==> src/rtl/rst_cipher_pkg.sv <==
// Shared types and constants for the RST cipher sequencer: controller state
// encoding plus key/character/pair widths and the null filler values.
package rst_cipher_pkg;

  typedef enum logic [2:0] {
    IDLE      = 3'd0,
    KEY_ISSUE = 3'd1,
    KEY_CHECK = 3'd2,
    RUN       = 3'd3,
    WAIT      = 3'd4,
    OUT       = 3'd5,
    DONE      = 3'd6,
    ERROR     = 3'd7
  } ctrl_state_t;

  localparam int KEY_CHARS = 12;
  localparam int CHAR_W    = 8;
  localparam int KEY_W     = KEY_CHARS * CHAR_W;
  localparam int PAIR_W    = 2 * CHAR_W;

  localparam logic [CHAR_W-1:0] NUL_CHAR = 8'h00;
  localparam logic [PAIR_W-1:0] NUL_PAIR = 16'h0000;

endpackage

==> src/rtl/rst_resp_timer.sv <==
// Response timer: counts enabled cycles from a clear, saturating at LIMIT.
// expired_o flags the cycle whose closing edge brings the count to LIMIT.
module rst_resp_timer #(
  parameter int LIMIT = 4
) (
  input  logic                         clk,
  input  logic                         rst,
  input  logic                         clear_i,
  input  logic                         enable_i,
  output logic [$clog2(LIMIT+1)-1:0]   count_o,
  output logic                         expired_o
);

  localparam int TW = $clog2(LIMIT + 1);

  logic [TW-1:0] count_q;
  logic [TW-1:0] count_d;

  always_comb begin
    count_d = count_q;
    if (clear_i) begin
      count_d = '0;
    end else if (enable_i && (count_q != TW'(LIMIT))) begin
      count_d = count_q + TW'(1);
    end
  end

  always_ff @(posedge clk) begin
    if (rst) begin
      count_q <= '0;
    end else begin
      count_q <= count_d;
    end
  end

  assign count_o   = count_q;
  assign expired_o = enable_i && !clear_i && (count_q == TW'(LIMIT - 1));

endmodule

==> src/rtl/rst_cipher_ctrl.sv <==
// Sequencer in front of the RST encryption core: key load/check, one char at a
// time to the core, ciphertext pairs out with backpressure. Option: RST_SKIP_INVALID_EN.
module rst_cipher_ctrl
  import rst_cipher_pkg::*;
#(
  parameter int CNT_W        = 8,
  parameter int RESP_TIMEOUT = 4
) (
  input  logic                 clk,
  input  logic                 rst,
  input  logic [KEY_W-1:0]     key_in,
  input  logic                 key_valid,
  output logic                 key_ready,
  input  logic [CHAR_W-1:0]    ptx_in,
  input  logic                 ptx_valid,
  input  logic                 ptx_last,
  output logic                 ptx_ready,
  output logic [PAIR_W-1:0]    ctx_out,
  output logic                 ctx_valid,
  output logic                 ctx_last,
  input  logic                 ctx_ready,
  output logic [KEY_W-1:0]     core_key,
  output logic [CHAR_W-1:0]    core_ptx_char,
  output logic                 core_ptxt_valid,
  input  logic [PAIR_W-1:0]    core_sub_str,
  input  logic                 core_ctxt_ready,
  input  logic                 core_err_invalid_key,
  input  logic                 core_err_invalid_ptx_char,
  output logic                 err_key,
  output logic                 err_ptx,
  output logic                 err_timeout,
  output logic                 busy,
  output logic [CNT_W-1:0]     char_count,
  output ctrl_state_t          dbg_state
);

  localparam int              TMR_W   = $clog2(RESP_TIMEOUT + 1);
  localparam logic [CNT_W-1:0] CNT_MAX = '1;

  // Handshakes: a transfer happens on the rising edge where valid && ready are
  // both high; valid never waits on ready, and ctx_out/ctx_last stay stable
  // while ctx_valid is high and ctx_ready is low.

  ctrl_state_t         state_q, state_d;
  logic [KEY_W-1:0]    core_key_q, core_key_d;
  logic [CHAR_W-1:0]   ptx_char_q, ptx_char_d;
  logic                ptxt_valid_q, ptxt_valid_d;
  logic                last_q, last_d;
  logic [PAIR_W-1:0]   ctx_out_q, ctx_out_d;
  logic                ctx_valid_q, ctx_valid_d;
  logic                ctx_last_q, ctx_last_d;
  logic                err_key_q, err_key_d;
  logic                err_ptx_q, err_ptx_d;
  logic                err_timeout_q, err_timeout_d;
  logic [CNT_W-1:0]    char_count_q, char_count_d;

  logic                tmr_clear;
  logic                tmr_en;
  logic [TMR_W-1:0]    tmr_count;
  logic                tmr_expired;
  logic                key_take;

  rst_resp_timer #(
    .LIMIT (RESP_TIMEOUT)
  ) u_timer (
    .clk       (clk),
    .rst       (rst),
    .clear_i   (tmr_clear),
    .enable_i  (tmr_en),
    .count_o   (tmr_count),
    .expired_o (tmr_expired)
  );

  // ERROR accepts a new key without raising key_ready.
  assign key_take = key_valid && ((state_q == IDLE) || (state_q == ERROR));

  always_comb begin
    state_d       = state_q;
    core_key_d    = core_key_q;
    ptx_char_d    = ptx_char_q;
    ptxt_valid_d  = 1'b0;
    last_d        = last_q;
    ctx_out_d     = ctx_out_q;
    ctx_valid_d   = ctx_valid_q;
    ctx_last_d    = ctx_last_q;
    err_key_d     = err_key_q;
    err_ptx_d     = err_ptx_q;
    err_timeout_d = err_timeout_q;
    char_count_d  = char_count_q;
    tmr_clear     = 1'b1;
    tmr_en        = 1'b0;

    case (state_q)
      IDLE: ;
      KEY_ISSUE: state_d = KEY_CHECK;
      KEY_CHECK: begin
        tmr_clear = 1'b0;
        tmr_en    = 1'b1;
        if (core_err_invalid_key) begin
          err_key_d = 1'b1;
          state_d   = ERROR;
        end else if (tmr_count == TMR_W'(1)) begin
          state_d = RUN;
        end
      end
      RUN: begin
        if (ptx_valid) begin
          ptx_char_d   = ptx_in;
          last_d       = ptx_last;
          ptxt_valid_d = 1'b1;
          state_d      = WAIT;
        end
      end
      WAIT: begin
        tmr_clear = 1'b0;
        tmr_en    = 1'b1;
        if (core_err_invalid_ptx_char) begin
          err_ptx_d = 1'b1;
`ifdef RST_SKIP_INVALID_EN
          // A skipped last char still closes the frame with a null beat.
          if (last_q) begin
            ctx_out_d   = NUL_PAIR;
            ctx_valid_d = 1'b1;
            ctx_last_d  = 1'b1;
            state_d     = OUT;
          end else begin
            state_d = RUN;
          end
`else
          state_d = ERROR;
`endif
        end else if (core_ctxt_ready) begin
          ctx_out_d   = core_sub_str;
          ctx_valid_d = 1'b1;
          ctx_last_d  = last_q;
          if (char_count_q != CNT_MAX) begin
            char_count_d = char_count_q + CNT_W'(1);
          end
          state_d = OUT;
        end else if (tmr_expired) begin
          err_timeout_d = 1'b1;
          state_d       = ERROR;
        end
      end
      OUT: begin
        if (ctx_ready) begin
          ctx_valid_d = 1'b0;
          ctx_last_d  = 1'b0;
          state_d     = ctx_last_q ? DONE : RUN;
        end
      end
      DONE:  state_d = IDLE;
      ERROR: ctx_valid_d = 1'b0;
      default: state_d = IDLE;
    endcase

    if (key_take) begin
      core_key_d    = key_in;
      err_key_d     = 1'b0;
      err_ptx_d     = 1'b0;
      err_timeout_d = 1'b0;
      char_count_d  = '0;
      ctx_valid_d   = 1'b0;
      ctx_last_d    = 1'b0;
      state_d       = KEY_ISSUE;
    end
  end

  always_ff @(posedge clk) begin
    if (rst) begin
      state_q       <= IDLE;
      core_key_q    <= '0;
      ptx_char_q    <= NUL_CHAR;
      ptxt_valid_q  <= 1'b0;
      last_q        <= 1'b0;
      ctx_out_q     <= NUL_PAIR;
      ctx_valid_q   <= 1'b0;
      ctx_last_q    <= 1'b0;
      err_key_q     <= 1'b0;
      err_ptx_q     <= 1'b0;
      err_timeout_q <= 1'b0;
      char_count_q  <= '0;
    end else begin
      state_q       <= state_d;
      core_key_q    <= core_key_d;
      ptx_char_q    <= ptx_char_d;
      ptxt_valid_q  <= ptxt_valid_d;
      last_q        <= last_d;
      ctx_out_q     <= ctx_out_d;
      ctx_valid_q   <= ctx_valid_d;
      ctx_last_q    <= ctx_last_d;
      err_key_q     <= err_key_d;
      err_ptx_q     <= err_ptx_d;
      err_timeout_q <= err_timeout_d;
      char_count_q  <= char_count_d;
    end
  end

  assign key_ready       = (state_q == IDLE);
  assign ptx_ready       = (state_q == RUN);
  assign busy            = (state_q != IDLE);
  assign core_key        = core_key_q;
  assign core_ptx_char   = ptx_char_q;
  assign core_ptxt_valid = ptxt_valid_q;
  assign ctx_out         = ctx_out_q;
  assign ctx_valid       = ctx_valid_q;
  assign ctx_last        = ctx_last_q;
  assign err_key         = err_key_q;
  assign err_ptx         = err_ptx_q;
  assign err_timeout     = err_timeout_q;
  assign char_count      = char_count_q;
  assign dbg_state       = state_q;

endmodule

==> config.mk <==
export PLATFORM = asap7
export DESIGN_NAME = rst_cipher_ctrl
export DESIGN_NICKNAME = d
export VERILOG_FILES = /design/src/rtl/rst_cipher_pkg.sv /design/src/rtl/rst_resp_timer.sv /design/src/rtl/rst_cipher_ctrl.sv
export SDC_FILE = /design/constraint.sdc
export NUM_CORES = 1
export LEC_CHECK = 0
export ABC_AREA = 1
export BUFFER_PORTS_ARGS = -buffer_cell BUFx4_ASAP7_75t_R
export CAP_MARGIN = 30
export CORE_ASPECT_RATIO = 0.5
export CORE_MARGIN = 1
export CORE_UTILIZATION = 54
export CORNER = BC
export CTS_BUF_LIST = BUFx4_ASAP7_75t_R BUFx8_ASAP7_75t_R BUFx16f_ASAP7_75t_R
export DETAILED_ROUTE_END_ITERATION = 16
export HOLD_SLACK_MARGIN = 15.0
export PLACE_DENSITY = 0.94
export SYNTH_ARGS = -nofsm -noshare
export SYNTH_HDL_FRONTEND = slang
export SYNTH_SLANG_ARGS = --single-unit
==> constraint.sdc <==
# times in ps, capacitances in fF
create_clock -name clk -period 280 [get_ports clk]
set_clock_uncertainty 10 [all_clocks]
set_input_delay 56 -clock clk [delete_from_list [all_inputs] [get_ports clk]]
set_output_delay 56 -clock clk [all_outputs]
set_load 1 [all_outputs]
# Word level (Yosys, flattened, before mapping)
# Cells that the tools add are included.
classes:
  n_reduce_logical: 25
  n_bitwise: 4
  addsub: 2
  eq_ne: 21
  muxes: 19
ops:
  columns: ["cell", "count"]
  rows:
  - ["2-to-1 mux 3 bit", 8]
  - ["one-hot mux 3 bit (6 select lines)", 1]
  - ["AND reduction 4 bit", 4]
  - ["== test 3 bit (second input constant)", 4]
  - ["AND reduction 5 bit", 2]
  - ["== test 3 x 2 -> 1 bit (second input constant)", 3]
  - ["!= test 3 bit (second input constant)", 3]
  - ["adder 8 x 1 -> 8 bit (second input constant)", 1]
  - ["2-to-1 mux 1 bit", 8]
  - ["!= test 2 bit (second input constant)", 4]
  - ["!= test 4 bit (second input constant)", 2]
  - ["!= test 8 bit (second input constant)", 1]
  - ["OR reduction 2 bit", 4]
  - ["nonzero test 7 bit", 1]
  - ["== test 3 x 1 -> 1 bit (second input constant)", 2]
  - ["AND reduction 2 bit", 3]
  - ["nonzero test 3 bit", 2]
  - ["nonzero test 6 bit", 1]
  - ["!= test 5 bit (second input constant)", 1]
  - ["logical AND 1 bit", 4]
  - ["inverter 1 bit", 4]
  - ["adder 3 x 1 -> 3 bit (second input constant)", 1]
  - ["logical NOT 3 bit", 1]
  - ["!= test 3 x 2 -> 1 bit (second input constant)", 1]
  - ["other kinds (5)", 5]
totals:
  output_inout_bits: 140
  ff_bits: 141
  in_bits: 129
  elab_cells: 85

# Depth between registers and ports, before layout
# Gate-level depths: netlist of run 1.
logic_depth:
  ltp_word: 10
  ltp_mapped: 10
  mapped_depth_nobuf: 9

# Cells and area by module
# Synthesis of run 1 repeated with hierarchy kept, for this count alone.
hier_totals:
  hier_cells: 692
  hier_area_um2: 93.604
by_module_without_submodules:
  columns: ["mod", "seq_area_each_um2", "cells_per_inst", "instances", "area_each_um2"]
  rows:
  - ["rst_cipher_ctrl", 40.241, 672, 1, 90.965]
  - ["rst_resp_timer", 0.875, 20, 1, 2.639]

# Worst setup path before layout of run 1
# No wires, ideal clock.
synth_timing:
  path_type: "reg-to-reg"
  from: "register state_q[0] (netlist: dbg_state[0])"
  to: "register core_key_q[1] (netlist: core_key[1])"
  n_path_buf: 3
  synth_period_minus_slack_ps: 202.0
  setup_ps: 15.0
  arrival_time_ps: 176.9
  setup_slack_ps: 78.0
  stages_incl_launch_ff: 11
  required_ps: 255.0
  path_cell_list: "DFFHQNx1 BUFx6f NAND2x2 NOR2x2 NOR2x2 INVx2 NAND2x2 BUFx6f BUFx4f OA21x2 OA21x2"
synth_via:
  elab_chain_len: 3
  elab_cells_between_ends: 4
  classes_between: "eq/ne: 1; reduce/logical: 3"
synth_rtl:
  columns: ["item", "line", "rtl"]
  rows:
  - ["start, declared", "rst_cipher_ctrl.sv:44", "ctrl_state_t state_q, state_d;"]
  - ["start signal, assigned", "rst_cipher_ctrl.sv:184", "state_q <= state_d;"]
  - ["logical NOT 3 bit", null, null]
  - ["net key_ready", "rst_cipher_ctrl.sv:13", "output logic key_ready,"]
  - ["logical OR 1 bit", "rst_cipher_ctrl.sv:75", "assign key_take = key_valid && ((state_q == IDLE) || (state_q == ERROR));"]
  - ["logical AND 1 bit", "rst_cipher_ctrl.sv:75", null]
  - ["end signal, assigned", "rst_cipher_ctrl.sv:185", "core_key_q <= core_key_d;"]
  - ["end, declared", "rst_cipher_ctrl.sv:45", "logic [KEY_W-1:0] core_key_q, core_key_d;"]
# The timed path passes the listed nets, and every way through them passes these cells.
# A chain may end at the register's enable or synchronous reset.

# Worst setup path after layout of run 1
layout_timing:
  from: "register state_q[1] (netlist: dbg_state[1])"
  to: "output port ptx_ready"
layout_via:
  elab_chain_len: 1
layout_rtl:
  columns: ["item", "line", "rtl"]
  rows:
  - ["== test 3 x 2 -> 1 bit", "rst_cipher_ctrl.sv:200", "assign ptx_ready = (state_q == RUN);"]
  - ["end, declared", "rst_cipher_ctrl.sv:17", "output logic ptx_ready,"]
# No other way between the ends.

==> impl_metrics.yaml, run 1 <==
logic_synthesis:
  synthDistinctLibCells: 27
  synthCells: 673
  synth_nets: 802
  yosys_warnings: 1
  yosysSeqAreaShare_pct: 47.17
  synth.cell_area_um2: 87.16
  ys_ff_latch: 141
  syn_area_per_cell_um2: 0.1295
critical_path:
  critPathRequiredTime_ps: 214
  slowest_delay_ps: 60
  path_buf_inv: 1
  critPathCaptureType: "output port"
  reg2reg_depth: 10
  crit_chain: "NOR2x1, AND2x2, BUFx4"
  arrival_ps: 208
  r2r-start: "dbg_state[2]"
  worstPathMaxFanout: 8
  cpMaxStageDelayCell: "DFFHQNx2"
  path_delay_family: "flip-flops"
  crit_type: "register to output port"
  r2r_slack_ps: 22
  critPathLaunchType: "register"
  r2r-end: "ctx_last"
finish:
  final_common_cell: "BUFx4"
  syn2layout_area_growth_pct: 61.53
  layout_common_cells: "BUFx4, BUFx2, OA21x2"
  final_util_pct: 90.89
  fin_cells: 1262
  fin_area_um2: 140.8
  n_antenna_cell: 0
  drive_gt1_share_pct: 69.37
  nNetsFinal: 1314
min_path:
  holdPathEnd: "err_key"
  min_from: "core_err_invalid_key"
  hold_depth: 4
  holdCritPathClass: "primary input to register"
timing:
  maxSlewViolCount: 0
  period_minus_slack_ps: 274.4
  period_share_pct: 97.98
  final-hold-violation-count: 0
  fmax_ghz: 3.645
  setup_tns_ps: 0
  worstMarginPinSlew_ps: 121.0
  maxSlewHeadroom_pct: 62.20
  setup_viol: 0
  hold_ws_ps: 17.87
detailed_routing:
  routed_via_density: 6.920
  wl_um: 3105
  num_vias: 8733
  ant_nets: 0
  drt_iter0_drc: 101
  dr.pass1.iters: 4
  wire_per_inst_um: 2.460
  drc: 0
clock_tree:
  numCtsBuffers: 17
  clkLatencyLatePin_ps: 79
  clock-root-buffer: "BUFx4"
  clock-sinks: 141
  cts_buffer_depth: 2
  htree_levels: 4
  path_clk_slew_ps: 12
  tritoncts: "done"
die:
  die_y_um: 10.98
  fp.dieArea_um2: 219.3
  num_io_pins: 269
  start_util_pct: 56.27
  fp-row-count: 32
  core-area_um2: 154.9
  die_w_um: 19.97
placement:
  dpl_cell_area_um2: 113.9
  port_buffers: 268
  dp_hpwl_um: 1521
  placedCellCount: 976
  gp_congestion: 0.5873
grt:
  overflow: 0
  grt_pass1_vias: 7911
  grt_pass1_wl_um: 4047
  grt_usage_pct: 14.31
  grt_max_degree: 61
pwr:
  powerDensity_nw_per_um2: 23100
  p_leak_nw: 92.11
  vdd.ir_drop.worst_mv: 9.766
job:
  max_cap_viol_count: 0
outcome:
  status: "completed"
## sequential cells by signal, indices dropped and copies added, names as in the netlist, 3 cells and up
| name | flops |
|---|---|
| u_timer.count_o | 3 |
| core_ptx_char | 8 |
| char_count | 8 |
| core_key | 96 |
| ctx_out | 16 |
| dbg_state | 3 |
## worst register-to-register path: stages, from the launching register on
cell	delay (ps)
DFFHQNx1	65
NAND2x2	24
NOR2x2	15
NOR2x2	12
INVx2	9
NAND2x2	13
BUFx3	28
AND2x4	26
INVx3	17
AO21x1	21
NOR2x1	8
## final cells by class
cell class              instances  area, um^2
multi-input cells             341       35.69
flip-flops and latches        141       41.14
fillers                       428       14.11
clock inverters                 9       1.589
inverters                     151       6.765
repair buffers                533       47.01
clock buffers                  23       6.721
well taps                      64       1.866
## per-layer routing
| metal | vias up | wire length [um] | track usage, % |
|---|---|---|---|
| M3 | 811 | 1626 | 30.69 |
| M1 | 3158 | - | - |
| M2 | 4549 | 929 | 27.34 |
| M6 | 0 | 0 | 0 |
| M4 | 215 | 342 | 4.939 |
| M5 | 0 | 207 | 6.861 |
| M7 | - | 0 | 0 |
## how the worst max path moves through the flow
stage,cells past startpoint,start,endpoint,slack (ps)
3_5_place_dp,10,dbg_state[2],ctx_last,31
2_1_floorplan,10,dbg_state[0],core_key[1],78
5_1_grt,3,dbg_state[1],ptx_ready,-0.4
3_3_place_gp,10,dbg_state[2],ctx_last,36
6_report,3,dbg_state[1],ptx_ready,6
4_1_cts,4,dbg_state[2],busy,7
## kinds of logic (layout without fill, tap and decap cells)
| group | count (synthesis) | count (layout) | share of synthesized area, % |
|---|---|---|---|
| xor gates and xnor gates | 4 | 4 | 0.7360 |
| buffers and inverters | 191 | 716 | 11.88 |
| DFF | 141 | 141 | 47.17 |
| and+or+nand+nor | 74 | 74 | 8.849 |
| AOI/OAI and AO/OA | 263 | 263 | 31.37 |
## synth_stat cells, drive strengths merged
library cell	instances	area (um^2)
OAI21	8	0.9331
AND2	7	0.6707
BUF	40	3.601
AOI221	1	0.2041
OR2	1	0.08748
NOR3	5	0.8019
XOR2	4	0.6415
OR4	1	0.1021
OA211	11	1.283
OA21	227	23.17
NAND2	27	2.595
AO21	4	0.3499
NAND3	6	0.9623
INV	151	6.751
AOI21	12	1.400
NOR2	21	1.954
DFFHQN	141	41.12
AND3	6	0.5395
## what timing repair did
| item | in CTS | in global routing |
|---|---|---|
| hold buffers | 203 | 51 |
| endpoints found under the hold margin | 129 | 27 |
| endpoints found under the setup margin | 1 | 0 |
| setup buffers | 0 | 0 |
| resized for setup | 2 | 0 |
## per-stage QoR
step | setup slack (ps) | total power, mW
final | 5.646 | 3.252
after global routing | -0.3740 | 3.308
after CTS | 7.474 | 3.178
after detailed placement | 31.30 | 2.004
after global placement | 36.25 | 1.994
after floorplan | 78.02 | 1.671
## power breakdown
| group | internal (mW) | switching, mW |
|---|---|---|
| combinational | 0.590 | 0.460 |
| clock | 0.727 | 0.413 |
| sequential | 0.998 | 0.0632 |
Note: power is estimated with default switching activity, not from simulation.
==> inputs of run 2 (changes only) <==
--- a/config.mk
+++ b/config.mk
@@ -7,15 +7,17 @@
 export LEC_CHECK = 0
 export ABC_AREA = 1
 export BUFFER_PORTS_ARGS = -buffer_cell BUFx4_ASAP7_75t_R
-export CAP_MARGIN = 30
+export CAP_MARGIN = 20
+export CELL_PAD_IN_SITES_DETAIL_PLACEMENT = 1
+export CELL_PAD_IN_SITES_GLOBAL_PLACEMENT = 2
 export CORE_ASPECT_RATIO = 0.5
 export CORE_MARGIN = 1
-export CORE_UTILIZATION = 54
+export CORE_UTILIZATION = 33
 export CORNER = BC
 export CTS_BUF_LIST = BUFx4_ASAP7_75t_R BUFx8_ASAP7_75t_R BUFx16f_ASAP7_75t_R
 export DETAILED_ROUTE_END_ITERATION = 16
 export HOLD_SLACK_MARGIN = 15.0
-export PLACE_DENSITY = 0.94
+export PLACE_DENSITY = 0.95
 export SYNTH_ARGS = -nofsm -noshare
 export SYNTH_HDL_FRONTEND = slang
 export SYNTH_SLANG_ARGS = --single-unit
==> run 2 against run 1 <==
Sequential power about the same; combinational power decreased by 9%; die area rose by 54%; critical path depth increased by 5; clock power hardly changed; global-route usage down 5.6 points; final cell count shrank 15%; routed wire length is 24% lower; sequential share of layout area increased by 3.3 points; setup slack improved by 2.5 ps; register-to-register slack got worse by 14 ps; maximum frequency is 0.94% higher; critical path type is now register to register; critical endpoint is now core_key[34].
==> impl_metrics.yaml, run 2 (synthesized netlist as in run 1, its figures left out) <==
detailed_routing:
  drc: 0
  wl_um: 2364
  ant_nets: 0
  num_vias: 6909
  dr_wl_m4_um: 145
  wire_per_inst_um: 2.201
  m2_length_um: 787
  routed-wl-m3_um: 1183
  dr.pass1.iters: 3
  routed_via_density: 6.433
  drt_iter0_drc: 52
timing:
  layout_setup_ws_ps: 8.192
  setup_tns_ps: 0
  final-hold-violation-count: 0
  maxSlewHeadroom_pct: 69.00
  maxSlewViolCount: 0
  setup_viol: 0
  rsz0062_at_grt: "no"
  worstMarginPinSlew_ps: 99.21
  period_minus_slack_ps: 271.8
  fmax_ghz: 3.679
  period_share_pct: 97.07
job:
  max_cap_viol_count: 0
die:
  fp-row-count: 42
  fp.dieArea_um2: 337.1
  num_io_pins: 269
  start_util_pct: 33.49
  die_w_um: 24.98
  die_y_um: 13.49
  core-area_um2: 260.3
pwr:
  vdd.ir_drop.worst_mv: 8.262
  powerDensity_nw_per_um2: 25170
  power_frac_comb_pct: 30.0
  clockPowerShare_pct: 36.9
  p_leak_nw: 84.09
  internal_power_mw: 2.341
  power.net_switching_mw: 0.8419
  total_power_mw: 3.183
  switching_share_pct: 26.45
  seqPwrFrac_pct: 33.1
clock_tree:
  clkLatencyLatePin_ps: 61
  cts_buffer_depth: 2
  ctsHoldBuffers: 30
  clock-sinks: 141
  tritoncts: "done"
  htree_levels: 4
  numCtsBuffers: 17
  cts_resized: 0
  path_clk_slew_ps: 10
  cts_setup_buffers: 0
  clock-root-buffer: "BUFx8"
critical_path:
  cp-startpoint: "dbg_state[0]"
  crit_type: "register to register"
  worstPathMaxFanout: 65
  critPathRequiredTime_ps: 320
  r2r_slack_ps: 8
  arrival_ps: 312
  critPathLaunchType: "register"
  critPathCaptureType: "register"
  r2r-start: "dbg_state[0]"
finish:
  drive_gt1_share_pct: 62.73
  nNetsFinal: 1106
  final_common_cell: "BUFx4"
  layout_common_cells: "BUFx4, OA21x2, INVx1"
  nFillCells: 1654
  n_antenna_cell: 0
  syn2layout_area_growth_pct: 45.10
  largest_reg_flops: 96
grt:
  grt_pass1_wl_um: 3614
  grt_usage_pct: 8.690
  overflow: 0
  grt_pass1_vias: 6995
  grt_max_degree: 66
placement:
  dp_hpwl_um: 1795
  port_buffers: 268
  preCtsSetupSlack_ps: 27.38
  gp_congestion: 0.5664
min_path:
  min_from: "key_in[54]"
  holdCritPathClass: "primary input to register"
outcome:
  status: "completed"
==> run 2: cell count changes in the layout (fill, tap and decap cells not counted), moves of 2 or more <==
cell          delta
BUFx8            +2
DFFHQNx1         +2
BUFx3            -2
CKINVDCx5p33     -2
DFFHQNx2         -2
BUFx2          -207
BUFx4            -3
INVx2            +3
BUFx16f          +3
==> run 2: cell type report <==
cell class	instances	area, um^2	share of cell area, %
flip-flops and latches	141	41.12	32.51
multi-input cells	341	35.69	28.22
repair buffers	325	32.18	25.44
clock buffers	25	7.727	6.110
inverters	151	6.765	5.349
well taps	84	2.449	1.937
clock inverters	7	0.5395	0.4266
==> run 2: layer usage <==
metal	part of all wire (%)	track usage, %	vias to the layer above
M7	0	0	-
M6	0	0	0
M5	10	5.334	0
M4	6.1	3.442	253
M3	50	18.43	360
M2	33	15.44	3554
M1	-	-	2742
==> run 2: power groups by stage <==
stage	clock network, mW	logic, mW	registers, mW
floorplan	0	0.612	1.06
global placement	0	0.939	1.07
detailed placement	0	0.947	1.07
CTS	1.19	0.961	1.05
global route	1.21	1.00	1.06
finish	1.17	0.956	1.05
==> run 2: worst paths after layout <==
| check | end | cells after the start |
|---|---|---|
| min | core_key[54] | 3 |
| max reg2reg | core_key[34] | 8 |
| max | core_key[34] | 8 |
| min reg2reg | ctx_valid | 1 |
==> run 2: per-stage QoR <==
step	cells	util, %	area, um^2	hold WS (ps)
2_1_floorplan	673	-	87.16	28.68
5_1_grt	1074	48.59	126.5	15.07
3_5_place_dp	995	44.10	114.8	31.38
4_1_cts	1057	48.12	125.2	15.09
3_3_place_gp	995	44.10	114.8	31.47
6_report	1074	48.59	126.5	17.68
==> run 2: critical path: stages (launching register included) <==
cell and delay, ps:
DFFHQNx1 60, NAND2x2 23, NOR2x2 14, NOR2x2 12, INVx2 8, NAND2x2 25, BUFx24 29, OA21x2 30
OA21x2 16
==> inputs of run 3 (changes only) <==
--- a/config.mk
+++ b/config.mk
@@ -12,12 +12,13 @@
 export CELL_PAD_IN_SITES_GLOBAL_PLACEMENT = 2
 export CORE_ASPECT_RATIO = 0.5
 export CORE_MARGIN = 1
-export CORE_UTILIZATION = 33
+export CORE_UTILIZATION = 30
 export CORNER = BC
 export CTS_BUF_LIST = BUFx4_ASAP7_75t_R BUFx8_ASAP7_75t_R BUFx16f_ASAP7_75t_R
 export DETAILED_ROUTE_END_ITERATION = 16
 export HOLD_SLACK_MARGIN = 15.0
-export PLACE_DENSITY = 0.95
+export PLACE_DENSITY = 0.89
+export SKIP_LAST_GASP = 1
 export SYNTH_ARGS = -nofsm -noshare
 export SYNTH_HDL_FRONTEND = slang
 export SYNTH_SLANG_ARGS = --single-unit
==> constraint.sdc (replaced) <==
# times in ps, capacitances in fF
create_clock -name clk -period 310 [get_ports clk]
set_clock_uncertainty 10 [all_clocks]
set_input_delay 62 -clock clk [delete_from_list [all_inputs] [get_ports clk]]
set_output_delay 62 -clock clk [all_outputs]
set_load 1 [all_outputs]
==> run 3 against run 2 <==
Sequential cell count unchanged; routed wire length down 3.4%; final cell count down 4.0%; register-to-register slack better by 42 ps; worst hold slack better by 0.15 ps; die area up 8.8%; combinational power down 12%; critical path depth down 5; utilization down 5.9 points; sequential power down 9%; largest cell class unchanged; largest power group is now sequential cells; clock power down 22%; non-clock buffer count down 46.
==> impl_metrics.yaml, run 3 (synthesized netlist as in run 1, its figures left out) <==
finish:
  seq_area_um2: 41.12
  layout_common_cells: "BUFx4, OA21x2, INVx1"
  largest_reg_flops: 96
  final_common_cell: "BUFx4"
  n_antenna_cell: 0
  nFillCells: 1763
  multiInputGateArea_um2: 35.69
  nNetsFinal: 1060
  drive_gt1_share_pct: 60.87
  syn2layout_area_growth_pct: 39.68
  final_util_pct: 42.65
pwr:
  internal_power_mw: 1.990
  switching_share_pct: 26.69
  clockPowerShare_pct: 33.8
  powerDensity_nw_per_um2: 22300
  seqPwrFrac_pct: 35.1
  vdd.ir_drop.worst_mv: 5.807
  power.net_switching_mw: 0.7244
  p_leak_nw: 80.21
  power_frac_comb_pct: 31.1
detailed_routing:
  dr.pass1.iters: 2
  wire_per_inst_um: 2.214
  drt_iter0_drc: 83
  num_vias: 6519
  ant_nets: 0
  dr_wl_m4_um: 137
  m2_length_um: 782
  routed-wl-m3_um: 1088
  drc: 0
  routed_via_density: 6.323
  wl_um: 2283
timing:
  worstMarginPinSlew_ps: 129.1
  setup_tns_ps: 0
  maxSlewHeadroom_pct: 59.66
  period_minus_slack_ps: 266.9
  maxSlewViolCount: 0
  period_share_pct: 86.09
  final-hold-violation-count: 0
  setup_viol: 0
  fmax_ghz: 3.747
  rsz0062_at_grt: "no"
die:
  fp-row-count: 44
  core-area_um2: 285.5
  start_util_pct: 30.53
  num_io_pins: 269
  fp.dieArea_um2: 366.9
  die_y_um: 14.05
  die_w_um: 26.11
clock_tree:
  clkLatencyLatePin_ps: 58
  htree_levels: 4
  cts_resized: 0
  clock-sinks: 141
  tritoncts: "done"
  path_clk_slew_ps: 11
  cts_buffer_depth: 2
  numCtsBuffers: 17
  clock-root-buffer: "BUFx8"
job:
  max_cap_viol_count: 0
min_path:
  holdCritPathClass: "primary input to register"
grt:
  overflow: 0
  grt_usage_pct: 7.651
  grt_max_degree: 74
  grt_pass1_vias: 6728
  grt_pass1_wl_um: 3508
critical_path:
  crit_type: "register to output port"
  critPathCaptureType: "output port"
  critPathRequiredTime_ps: 238
  worstPathMaxFanout: 8
  arrival_ps: 195
  critPathLaunchType: "register"
placement:
  port_buffers: 268
  gp_congestion: 0.5619
  dp_hpwl_um: 1778
outcome:
  status: "completed"
==> run 3: timing repair <==
action,in CTS,in global routing
setup buffers,0,0
hold buffers,1,0
hold endpoints to repair,2,0
==> run 3: path summary, 6_finish.rpt <==
check,startpoint,endpoint,slack (ps),cells after the start
min,ptx_in[6],core_ptx_char[6],18,2
min reg2reg,ctx_valid,ctx_valid,34,1
max reg2reg,dbg_state[2],core_key[2],50,8
max,dbg_state[1],ptx_ready,43,3
==> run 3: stage by stage <==
step                      worst slack [ps]  total power, mW  instance area (um^2)  instances  hold WS, ps
after CTS                            40.32            2.739                 121.7       1031        16.63
after global placement               61.35            1.815                 114.7        999        33.01
after detailed placement             58.66            1.821                 114.7        999        34.25
final                                43.11            2.714                 121.7       1031        17.83
after global routing                 34.15            2.795                 121.7       1031        15.61
after floorplan                      108.0            1.509                 87.16        673        28.68
==> run 3: power by group through the flow <==
stage	registers (mW)	logic (mW)	clock network (mW)
3_5_place_dp	0.972	0.849	0
5_1_grt	0.956	0.883	0.955
3_3_place_gp	0.970	0.845	0
2_1_floorplan	0.956	0.553	0
4_1_cts	0.954	0.854	0.931
6_report	0.952	0.844	0.918
==> run 3: area by class of cell <==
| type | instances | share of cell area, % |
|---|---|---|
| timing repair buffer | 279 | 23.49 |
| clock buffer | 26 | 5.473 |
| tap | 88 | 2.108 |
| clock inverter | 5 | 0.2874 |
| inverter | 151 | 5.557 |
| multi-input combinational | 341 | 29.32 |
| sequential | 141 | 33.77 |
==> run 3: worst max-delay path: stages (launching register included) <==
cell	delay (ps)
DFFHQNx1	65
NOR2x1	21
AND2x2	27
BUFx4	22
==> run 3: metal layers <==
layer | vias up | part of all wire (%) | GRT usage [%]
M6 | 2 | 0 | 0
M7 | - | 0 | 0
M5 | 2 | 12 | 5.442
M1 | 2649 | - | -
M3 | 354 | 48 | 15.59
M4 | 267 | 6.0 | 2.714
M2 | 3245 | 34 | 13.87
